File: config.mk
export PLATFORM = ihp-sg13g2
export DESIGN_NAME = regfile_param
export DESIGN_NICKNAME = d
export VERILOG_FILES = /design/src/rtl/regfile_pkg.sv /design/src/rtl/regfile_clr_fsm.sv /design/src/rtl/regfile_param.sv
export SDC_FILE = /design/constraint.sdc
export NUM_CORES = 1
export LEC_CHECK = 0
export ABC_AREA = 0
export BUFFER_PORTS_ARGS = -buffer_cell sg13g2_buf_2
export CORE_ASPECT_RATIO = 1.5
export CORE_UTILIZATION = 65
export CTS_BUF_LIST = sg13g2_buf_8
export DETAILED_ROUTE_END_ITERATION = 16
export PLACE_DENSITY = 0.95
export SYNTH_ARGS = -nofsm -noshare
export SYNTH_HDL_FRONTEND = slang
export SYNTH_SLANG_ARGS = --single-unit
File: constraint.sdc
create_clock -name clk -period 1.4 [get_ports clk]
set_input_delay 0.07 -clock clk [delete_from_list [all_inputs] [get_ports clk]]
set_output_delay 0.07 -clock clk [all_outputs]
set_load 0.02 [all_outputs]
File: src/rtl/regfile_pkg.sv
// regfile_pkg: shared clear-FSM state encoding and index-width helper for register files
package regfile_pkg;
  typedef enum logic [1:0] {IDLE = 2'd0, CLEAR = 2'd1, DONE = 2'd2} clr_state_e;
  function automatic int idx_w(input int depth);
    return (depth > 1) ? $clog2(depth) : 1;
  endfunction
endpackage

File: src/rtl/regfile_clr_fsm.sv
// regfile_clr_fsm: sequential bulk-clear engine walking every register index once
module regfile_clr_fsm import regfile_pkg::*; #(
  parameter int DEPTH = 4,
  localparam int AW = idx_w(DEPTH)
) (
  input  logic          clk,
  input  logic          rst_n,
  input  logic          clr_req,
  output logic          clr_busy,
  output logic          clr_done,
  output logic          idle,
  output logic          clr_we,
  output logic [AW-1:0] clr_idx
);
  clr_state_e    state_q;
  logic [AW-1:0] ptr_q;
  logic          busy_q, done_q;
  always_ff @(posedge clk or negedge rst_n) begin
    if (!rst_n) begin
      state_q <= IDLE;
      ptr_q   <= '0;
      busy_q  <= 1'b0;
      done_q  <= 1'b0;
    end else begin
      case (state_q)
        IDLE: begin
          done_q <= 1'b0;
          if (clr_req) begin
            state_q <= CLEAR;
            ptr_q   <= '0;
            busy_q  <= 1'b1;
          end
        end
        CLEAR: begin
          ptr_q <= ptr_q + 1'b1;
          if (ptr_q == AW'(DEPTH - 1)) begin
            state_q <= DONE;
            busy_q  <= 1'b0;
            done_q  <= 1'b1;
          end
        end
        default: begin
          state_q <= IDLE;
          busy_q  <= 1'b0;
          done_q  <= 1'b0;
        end
      endcase
    end
  end
  assign clr_busy = busy_q;
  assign clr_done = done_q;
  assign idle     = state_q == IDLE;
  assign clr_we   = busy_q;
  assign clr_idx  = ptr_q;
endmodule

File: src/rtl/regfile_param.sv
// regfile_param: 2-read/1-write register file with bypass, optional zero register and bulk clear
module regfile_param import regfile_pkg::*; #(
  parameter int WIDTH    = 32,
  parameter int DEPTH    = 4,
  parameter int ZERO_REG = 0,
  parameter int BYPASS   = 1,
  localparam int AW = idx_w(DEPTH)
) (
  input  logic             clk,
  input  logic             rst_n,
  input  logic [AW-1:0]    sr1,
  input  logic [AW-1:0]    sr2,
  output logic [WIDTH-1:0] rd_data1,
  output logic [WIDTH-1:0] rd_data2,
  input  logic             write,
  input  logic [AW-1:0]    dr,
  input  logic [WIDTH-1:0] wr_data,
  input  logic             clr_req,
  output logic             clr_busy,
  output logic             clr_done
);
  logic [WIDTH-1:0] regs_q [DEPTH];
  logic             idle, clr_we, we_eff;
  logic [AW-1:0]    clr_idx;
  regfile_clr_fsm #(.DEPTH(DEPTH)) u_clr (
    .clk(clk), .rst_n(rst_n), .clr_req(clr_req), .clr_busy(clr_busy),
    .clr_done(clr_done), .idle(idle), .clr_we(clr_we), .clr_idx(clr_idx)
  );
  // A write in the request cycle is dropped so the clear starts from a stable snapshot
  assign we_eff = write && idle && !clr_req && !(ZERO_REG != 0 && dr == '0);
  always_ff @(posedge clk or negedge rst_n) begin
    if (!rst_n) for (int i = 0; i < DEPTH; i++) regs_q[i] <= '0;
    else if (clr_we) regs_q[clr_idx] <= '0;
    else if (we_eff) regs_q[dr] <= wr_data;
  end
  assign rd_data1 = (ZERO_REG != 0 && sr1 == '0) ? '0 :
                    (BYPASS != 0 && we_eff && dr == sr1) ? wr_data : regs_q[sr1];
  assign rd_data2 = (ZERO_REG != 0 && sr2 == '0) ? '0 :
                    (BYPASS != 0 && we_eff && dr == sr2) ? wr_data : regs_q[sr2];
endmodule
==> run_results.csv, run 1 <==
group,metric,value,unit
status,status,"finished, violations left",
status,violations,"fanout limit",
timing,max_freq,0.7403,GHz
power,power.density,836.6,nW/µm²
power,combPwrFrac,24.3,%
die,die-area,34880,µm²
die,ios,108,
worst_setup_path,r2r-start,"u_clr.state_q[0]",
clock_tree,clock_latency,0.30,ns
timing,max_slew.worst_pin.slew,0.3596,ns
synth,yosys_register_bits,133,
routing,viasPerCell,7.040,
worst_setup_path,crit_family,"buffers and inverters",
synth,synth.distinct_cells,24,
die,die_width,158.4,µm
worst_setup_path,crit_path_start_kind,"flip-flop",
cells_and_area,layout_common_cells,"nand2_1 (259), o21ai_1 (131), dfrbpq_1 (131), buf_2 (126), buf_1 (85)",
placed_design,place.port_buffers,107,
run,drv_cap,0,
worst_setup_path,max_stage_delay,0.19,ns
worst_setup_path,crit_chain,"nor3_2 -> nand3_1 -> buf_2 -> buf_4 -> mux2_1 -> buf_2",
synth,synthFlopType,"dfrbpq_1",
global_route,grt_pass1_vias,6908,
die,tap_cells,0,
worst_setup_path,critPathKind,"flip-flop to output pin",
clock_tree,cts_made_buffers,49,
timing,finalMaxSlewViolations,0,
worst_setup_path,startpoint,"u_clr.state_q[0]",
power,power,14.64,mW
power,p_sw_share,25.25,%
placed_design,dp_hpwl,23.32,mm
routing,drc,0,
worst_setup_path,endpoint_kind,"output pin",
synth,yosysSeqAreaShare,43.85,%
cells_and_area,syn2layout_area_growth,17.82,%
synth,synth_cells,784,
worst_setup_path,critPathMaxFanout,6,
global_route,gr-total-overflow,0,
routing,dr.pass1.iters,4,
worst_setup_path,rrSetupSlack,0.11,ns
worst_setup_path,path_depth,6,
synth,synth_top_area_cell,"dfrbpq_1",
synth,synth_top_area_share,43.85,%
worst_setup_path,rr_worst_depth,6,
timing,report.final.hold_viol_count,0,
die,fp.dieH,220.2,µm
clock_tree,clockBufferDepth,3,
timing,drv_fanout,1,
cells_and_area,nets,1044,
power,p_leak,451.4,nW
die,num_rows,48,
synth,synth_area,14860,µm²
timing,final.min_clock_period,1.351,ns
synth,synth_area_leaders,"dfrbpq_1 (44%), mux4_1 (16%), nand2_1 (13%)",
global_route,antenna_found_initial,0,
synth,syn_area_per_cell,18.95,µm²
routing,wl_per_cell,32.76,µm
routing,dr_total_vias,7075,
timing,fin_crit_sh,96.48,%
die,core,22300,µm²
global_route,grt_max_degree,17,
placed_design,placed_area,15590,µm²
clock_tree,cts_tree,"built",
worst_setup_path,r2r-end,"regs_q[47]",
power,pwr-share-clk,26.3,%
timing,grt_setup_unrepaired,"true",
placed_design,gp_congestion,0.5432,
die,start_util,66.64,%
synth,syn_nets,826,
routing,ant_nets,0,
routing,drtIter0Drc,426,
global_route,grt_usage,12.54,%
global_route,grt_pass1_wl,50.38,mm
worst_setup_path,cp_common_cell,"buf_2",
power,ir_worst_vdd,28.79,mV
clock_tree,root_buffer,"buf_8",
cells_and_area,layout_commonest_cell,"nand2_1",
worst_setup_path,slowest_stage,"dfrbpq_2",
power,pwr-share-seq,49.3,%
worst_hold_path,holdCritPathClass,"primary input to flip-flop",
power,p_sw,3.697,mW
timing,clock_skew,0.005728,ns
synth,ys_warn_count,1,
worst_setup_path,cp.arrival,1.28,ns
worst_hold_path,holdPathStages,3,
clock_tree,clkTransAtPathRegs,0.02,ns
worst_setup_path,crit_buf_inv,3,
timing,max_slew_margin,85.66,%
worst_setup_path,critPathCapture,"rd_data2[21]",
clock_tree,cts.sinks,133,
cells_and_area,finalInstanceArea,17510,µm²
worst_setup_path,required,1.33,ns
timing,finalSetupViolations,0,
power,intPower,10.95,mW
routing,routed_wl,32.92,mm
cells_and_area,n_antenna_cell,0,
cells_and_area,drive_gt1_share,20.90,%
clock_tree,htree_levels,5,
## cells in the mapped netlist (2+ instances only)
library cell,number
nand2b_1,3
buf_1,23
mux2_1,64
buf_2,39
mux4_1,64
buf_4,16
nand3_1,3
inv_1,4
nand3b_1,2
nor2_1,2
nor4_1,3
xnor2_1,4
dfrbpq_1,133
buf_8,26
o21ai_1,131
nand2_1,259
## final cells by class
type	instances	area, µm²
clock buffers	49	1156
multi-input cells	543	6965
fillers	807	4790
clock inverters	5	27.22
repair buffers	271	2816
flip-flops and latches	133	6519
inverters	4	21.77
## worst min path at each step
| stage | from | to | slack (ns) |
|---|---|---|---|
| finish | clr_req | u_clr.state_q[0] | 0.09 |
| global route | clr_req | u_clr.state_q[0] | 0.08 |
| CTS | clr_req | u_clr.state_q[0] | 0.06 |
| detailed placement | wr_data[4] | regs_q[4] | 0.27 |
| global placement | wr_data[17] | regs_q[17] | 0.27 |
| floorplan | rst_n | regs_q[0] | 0.17 |
## what timing repair did
item,4_1_cts,5_1_grt
endpoints found under the setup margin,41,68
gates resized for setup,4,26
pin swaps,0,3
endpoints found under the hold margin,121,0
setup buffers,1,2
hold buffers,32,0
## cell families (layout without fill, tap and decap cells)
logic type / after synthesis / count (layout) / share of synthesized area [%]
muxes: 128 / 128 / 24.23
buffers and inverters: 108 / 329 / 9.342
DFF: 133 / 133 / 43.85
xor gates and xnor gates: 4 / 4 / 0.3908
AOI/OAI and AO/OA: 133 / 133 / 8.133
and+or+nand+nor: 278 / 278 / 14.06
## sequential cells by signal (all words and copies together), names as in the netlist
register / flops
u_clr.clr_done: 1
u_clr.clr_idx: 2
regs_q: 128
u_clr.state_q: 2
## power by group through the flow
stage / registers, mW / logic (mW) / clock network, mW
floorplan: 7.00 / 2.40 / 0
global placement: 7.13 / 3.23 / 0
detailed placement: 7.22 / 3.33 / 0
CTS: 7.20 / 3.43 / 3.85
global route: 7.30 / 3.81 / 4.03
finish: 7.22 / 3.56 / 3.86
## per-layer routing
layer | wire (µm) | part of all wire (%) | up-vias | track usage (%)
Metal2 | 17290 | 53 | 3337 | 34.06
Metal4 | 2856 | 8.7 | 13 | 1.783
Metal5 | 48 | 0.15 | - | 0
Metal1 | - | - | 3330 | -
Metal3 | 12730 | 39 | 395 | 16.83
## worst min-delay path: cells and delay by family
kind	cells	cell delay, ns
buffers and inverters	1	0.07
AO/OA/AOI/OAI	1	0.11
AND/OR/NAND/NOR	1	0.07
## stage by stage
step | hold WS [ns] | TNS, ns | cells | worst slack [ns] | utilization (%)
after floorplan | 0.1670 | 0 | 784 | 0.3445 | -
after global placement | 0.2676 | 0 | 916 | 0.05421 | 69.92
after detailed placement | 0.2723 | 0 | 916 | 0.03431 | 69.92
after CTS | 0.06021 | 0 | 1003 | 0.0008392 | 77.64
after global routing | 0.08085 | -0.3430 | 1005 | -0.03607 | 78.52
final | 0.09018 | 0 | 1005 | 0.04924 | 78.52
Note: power is estimated with default switching activity, not from simulation.
==> inputs of run 2 (changes only) <==
--- a/config.mk
+++ b/config.mk
@@ -8,10 +8,10 @@
 export ABC_AREA = 0
 export BUFFER_PORTS_ARGS = -buffer_cell sg13g2_buf_2
 export CORE_ASPECT_RATIO = 1.5
-export CORE_UTILIZATION = 65
-export CTS_BUF_LIST = sg13g2_buf_8
+export CORE_UTILIZATION = 25
+export CTS_BUF_LIST = sg13g2_buf_16
 export DETAILED_ROUTE_END_ITERATION = 16
-export PLACE_DENSITY = 0.95
+export PLACE_DENSITY = 0.51
 export SYNTH_ARGS = -nofsm -noshare
 export SYNTH_HDL_FRONTEND = slang
 export SYNTH_SLANG_ARGS = --single-unit
==> run 2 against run 1 <==
Compared with the run above: the run still ends with fanout limit unresolved; final area up 9.5%; combinational power up 8.1%; final cell count up 2.1%; die area up 120%; setup slack better by 0.0077 ns; fmax up 0.57%; largest power group unchanged; critical path depth unchanged.
==> run_results.csv, run 2 (same netlist as run 1, synthesis figures left out) <==
group,metric,value,unit
die,start_util,25.36,%
timing,max_freq,0.7445,GHz
clock_tree,htree_levels,5,
die,num_rows,78,
clock_tree,clkTransAtPathRegs,0.02,ns
routing,ant_nets,0,
worst_hold_path,holdPathStages,3,
worst_setup_path,critPathMaxFanout,6,
routing,dr.pass1.iters,4,
global_route,grt_max_degree,17,
placed_design,dp_hpwl,27.71,mm
die,die_width,234.1,µm
cells_and_area,fillCellCount,3805,
worst_setup_path,crit_family,"buffers and inverters",
timing,finalMaxSlewViolations,0,
die,die-area,78070,µm²
routing,drc,0,
status,violations,"fanout limit",
clock_tree,cts.sinks,133,
cells_and_area,layout_commonest_cell,"nand2_1",
worst_setup_path,cp.arrival,1.27,ns
timing,max_slew_margin,88.72,%
global_route,antenna_found_initial,0,
placed_design,gp_congestion,0.4849,
cells_and_area,largest-register,"regs_q",
routing,routed_wl,36.13,mm
routing,dr_total_vias,6613,
global_route,gr-total-overflow,0,
placed_design,placed_area,15690,µm²
worst_setup_path,critPathKind,"flip-flop to output pin",
cells_and_area,fin_cells,1026,
routing,drtIter0Drc,301,
cells_and_area,layout_common_cells,"nand2_1 (258), dfrbpq_1 (132), o21ai_1 (131), buf_2 (112), buf_1 (101)",
timing,fin_crit_sh,95.94,%
die,ios,108,
die,core,58590,µm²
worst_setup_path,required,1.33,ns
run,drv_cap,0,
global_route,grt_pass1_wl,53.22,mm
clock_tree,root_buffer,"buf_16",
worst_setup_path,crit_buf_inv,3,
power,power.density,931.2,nW/µm²
die,fp.dieH,333.6,µm
worst_setup_path,crit_chain,"nor3_2 -> nand3_1 -> buf_4 -> buf_2 -> mux2_2 -> buf_8",
timing,grt_setup_unrepaired,"true",
worst_setup_path,max_stage_delay,0.21,ns
timing,finalSetupViolations,0,
routing,wl_per_cell,35.21,µm
cells_and_area,drive_gt1_share,21.05,%
timing,clock_skew,0.008455,ns
status,status,"finished, violations left",
clock_tree,cts_tree,"built",
die,tap_cells,0,
power,ir_worst_vdd,32.51,mV
placed_design,place.port_buffers,107,
worst_setup_path,slowest_stage,"dfrbpq_2",
routing,viasPerCell,6.445,
worst_setup_path,path_depth,6,
cells_and_area,n_antenna_cell,0,
cells_and_area,largest_register_ffs,128,
clock_tree,cts_made_buffers,49,
power,p_leak,2611,nW
timing,final.min_clock_period,1.343,ns
global_route,grt_pass1_vias,6818,
timing,drv_fanout,1,
global_route,grt_usage,6.099,%
worst_hold_path,holdCritPathClass,"primary input to flip-flop",
worst_setup_path,crit_path_start_kind,"flip-flop",
clock_tree,clock_latency,0.29,ns
cells_and_area,syn2layout_area_growth,28.97,%
placed_design,placed_cells,923,
placed_design,dp_slack,0.04923,ns
cells_and_area,nets,1065,
timing,max_slew.worst_pin.slew,0.2828,ns
cells_and_area,finalInstanceArea,19160,µm²
worst_setup_path,endpoint_kind,"output pin",
worst_setup_path,rr_worst_depth,6,
timing,report.final.hold_viol_count,0,
timing,setup_slack,0.05690,ns
clock_tree,clockBufferDepth,3,
## run 2: cell types whose count changed in the layout (fill, tap and decap cells not counted), moves of 2 or more
cell	previous run	this run
mux2_1	64	62
buf_16	0	55
buf_8	63	30
mux2_2	0	2
buf_4	14	11
buf_2	126	112
buf_1	85	101
## run 2: layer usage
layer | up-vias | GRT usage (%) | wire [µm]
Metal1 | 3368 | - | -
Metal2 | 3137 | 16.36 | 20810
Metal3 | 106 | 8.758 | 14690
Metal4 | 2 | 0.005490 | 617
Metal5 | - | 0 | 12
## run 2: timing repair
item                                   CTS  global route
hold buffers                            32             0
endpoints found under the hold margin  123             0
pin swaps                                1             3
resized for setup                       12            39
setup buffers                            1            16
setup endpoints to repair               43            54
## run 2: path summary, 6_finish.rpt
path                                  start                to  slack (ns)
setup / recovery           u_clr.state_q[1]      rd_data1[10]        0.06
hold / removal                      clr_req  u_clr.state_q[0]        0.07
setup reg to reg           u_clr.state_q[0]        regs_q[73]        0.14
hold reg to reg                  regs_q[31]        regs_q[31]        0.30
max in group asynchronous             rst_n        regs_q[38]        0.81
min in group asynchronous             rst_n        regs_q[46]        0.14
## run 2: final cells by class
cell class                      instances  area [µm²]  share of cell area, %
Clock buffer                           49        2223                  11.60
Clock inverter                          5       27.22                 0.1420
Inverter                                4       21.77                 0.1136
Multi-Input combinational cell        543        6962                  36.33
Sequential cell                       133        6517                  34.01
Timing Repair Buffer                  292        3411                  17.80
## run 2: stage by stage
stage	power (mW)	TNS [ns]	util, %	hold WS [ns]
2_1_floorplan	9.397	0	-	0.1670
3_3_place_gp	10.70	0	26.77	0.2722
3_5_place_dp	10.74	0	26.77	0.2745
4_1_cts	17.64	-0.02707	31.63	0.05439
5_1_grt	18.52	-0.5683	32.70	0.06464
6_report	17.84	0	32.70	0.07063
## run 2: report_power, final
part | switching, mW | internal (mW) | total [mW]
Combinational | 1.87 | 1.99 | 3.85
Sequential | 0.546 | 6.64 | 7.18
Clock | 1.74 | 5.07 | 6.81
## run 2: tightest hold or removal path: cells and delay by family
kind | cells | cell delay [ns]
AO/OA/AOI/OAI | 1 | 0.10
buffers and inverters | 1 | 0.06
AND/OR/NAND/NOR | 1 | 0.06
==> inputs of run 3 (changes only) <==
--- a/config.mk
+++ b/config.mk
@@ -6,12 +6,12 @@
 export NUM_CORES = 1
 export LEC_CHECK = 0
 export ABC_AREA = 0
-export BUFFER_PORTS_ARGS = -buffer_cell sg13g2_buf_2
 export CORE_ASPECT_RATIO = 1.5
 export CORE_UTILIZATION = 25
 export CTS_BUF_LIST = sg13g2_buf_16
 export DETAILED_ROUTE_END_ITERATION = 16
-export PLACE_DENSITY = 0.51
+export DONT_BUFFER_PORTS = 1
+export PLACE_DENSITY = 0.49
 export SYNTH_ARGS = -nofsm -noshare
 export SYNTH_HDL_FRONTEND = slang
 export SYNTH_SLANG_ARGS = --single-unit
==> run 3 against run 2 <==
Compared with the run above: the run ends with hold timing, fanout limit unresolved; sequential power hardly changed; clock power is essentially flat; sequential share of layout area grew 3.5 points; largest power group unchanged.
==> run_results.csv, run 3 (same netlist as run 1, synthesis figures left out) <==
group,metric,value,unit
timing,max_slew.worst_pin.slew,0.2804,ns
clock_tree,clock_latency,0.29,ns
worst_setup_path,cp_common_cell,"buf_1",
routing,drc,0,
clock_tree,root_buffer,"buf_16",
placed_design,place.port_buffers,0,
timing,report.final.hold_viol_count,88,
worst_hold_path,holdCritPathClass,"primary input to async pin",
routing,wl_metal4,845,µm
routing,drtIter0Drc,274,
timing,max_slew_margin,88.82,%
worst_setup_path,max_stage_delay,0.23,ns
placed_design,gp_congestion,0.4891,
timing,whs,-0.08086,ns
clock_tree,htree_levels,5,
timing,fin_crit_sh,92.07,%
cells_and_area,finalInstanceArea,17360,µm²
timing,finalSetupViolations,0,
worst_setup_path,critPathKind,"flip-flop to output pin",
worst_setup_path,slowest_stage,"mux2_1",
global_route,grt_pass1_vias,6088,
clock_tree,clockBufferDepth,3,
die,die-area,78070,µm²
die,tap_cells,0,
cells_and_area,largest-register,"regs_q",
timing,clock_skew,0.005703,ns
clock_tree,cts_tree,"built",
global_route,grt_pass1_wl,50.76,mm
worst_setup_path,crit_chain,"nor3_2 -> nand3_1 -> buf_1 -> buf_8 -> buf_1 -> mux2_1",
cells_and_area,layout_commonest_cell,"nand2_1",
clock_tree,clkTransAtPathRegs,0.02,ns
global_route,antenna_found_initial,1,
die,num_rows,78,
routing,wl_metal2,20.16,mm
die,fp.dieH,333.6,µm
power,p_leak,2696,nW
routing,wl_per_cell,40.19,µm
clock_tree,cts_made_buffers,49,
timing,drv_fanout,1,
cells_and_area,fin_cells,877,
power,ir_worst_vdd,14.68,mV
worst_setup_path,endpoint_kind,"output pin",
status,status,"finished, violations left",
routing,ant_nets,0,
cells_and_area,register_area,6517,µm²
cells_and_area,largest_register_ffs,128,
timing,finalMaxSlewViolations,0,
routing,dr.pass1.iters,4,
cells_and_area,nets,908,
timing,final.min_clock_period,1.289,ns
clock_tree,cts.sinks,133,
routing,routed_wl,35.25,mm
worst_setup_path,cp.arrival,1.22,ns
routing,dr_total_vias,5861,
die,core,58590,µm²
cells_and_area,drive_gt1_share,13.12,%
cells_and_area,syn2layout_area_growth,16.86,%
worst_setup_path,crit_path_start_kind,"flip-flop",
die,die_width,234.1,µm
routing,viasPerCell,6.683,
global_route,gr-total-overflow,0,
cells_and_area,fillCellCount,3861,
run,drv_cap,0,
worst_setup_path,rrSetupSlack,0.23,ns
global_route,grt_usage,5.948,%
worst_setup_path,required,1.33,ns
die,ios,108,
die,start_util,25.36,%
timing,max_freq,0.7758,GHz
global_route,grt_max_degree,134,
routing,metal3_length,14.21,mm
placed_design,placed_area,14360,µm²
placed_design,dp_hpwl,24.14,mm
worst_setup_path,critPathMaxFanout,7,
status,violations,"hold timing, fanout limit",
placed_design,placed_cells,774,
power,power.density,975.8,nW/µm²
cells_and_area,layout_common_cells,"nand2_1 (259), dfrbpq_1 (132), o21ai_1 (131), buf_1 (65), mux4_1 (64)",
cells_and_area,multi_input_area,6996,µm²
==> run 3: what timing repair did <==
action	CTS	global route
hold endpoints to repair	130	0
setup endpoints to repair	54	56
hold buffers	33	0
setup buffers	1	7
resized for setup	17	19
pin swaps	1	3
==> run 3: worst paths after layout <==
path | startpoint | endpoint | depth (start not counted)
hold / removal | rst_n | regs_q[15] | 0
setup / recovery | u_clr.state_q[0] | rd_data2[1] | 6
min in group clk | dr[1] | regs_q[109] | 3
hold reg to reg | regs_q[114] | regs_q[114] | 2
max in group asynchronous | rst_n | regs_q[66] | 0
setup reg to reg | u_clr.state_q[0] | regs_q[6] | 6
==> run 3: routing by layer <==
layer / share of wire (%) / GRT usage, %
Metal5: 0.099 / 0
Metal4: 2.4 / 0.07137
Metal3: 40 / 8.617
Metal2: 57 / 15.80
==> run 3: metrics by stage <==
step | setup WS, ns | util (%) | power, mW | TNS (ns)
after floorplan | 0.3445 | - | 9.397 | 0
after global placement | 0.1823 | 24.52 | 10.05 | 0
after detailed placement | 0.1794 | 24.52 | 10.10 | 0
after CTS | 0.001182 | 29.36 | 17.06 | 0
after global routing | -0.001624 | 29.56 | 17.60 | -0.001624
final | 0.1110 | 29.64 | 16.94 | 0
==> run 3: final cells by class <==
| type | count | share of cell area [%] |
|---|---|---|
| Antenna cell | 8 | 0.2508 |
| Clock buffer | 49 | 12.80 |
| Clock inverter | 5 | 0.1567 |
| Inverter | 4 | 0.1254 |
| Multi-Input combinational cell | 543 | 40.29 |
| Sequential cell | 133 | 37.53 |
| Timing Repair Buffer | 135 | 8.840 |
==> run 3: worst max-delay path, delay by kind of cell, from the launching register on <==
family	cells	cell delay, ns
buffers and inverters	3	0.28
multiplexers	1	0.23
flip-flops	1	0.19
AND/OR/NAND/NOR	2	0.24
==> run 3: report_power, final <==
group / total, mW / switching, mW / internal [mW]
clock: 6.81 / 1.74 / 5.07
combinational: 2.98 / 1.56 / 1.42
sequential: 7.16 / 0.523 / 6.64
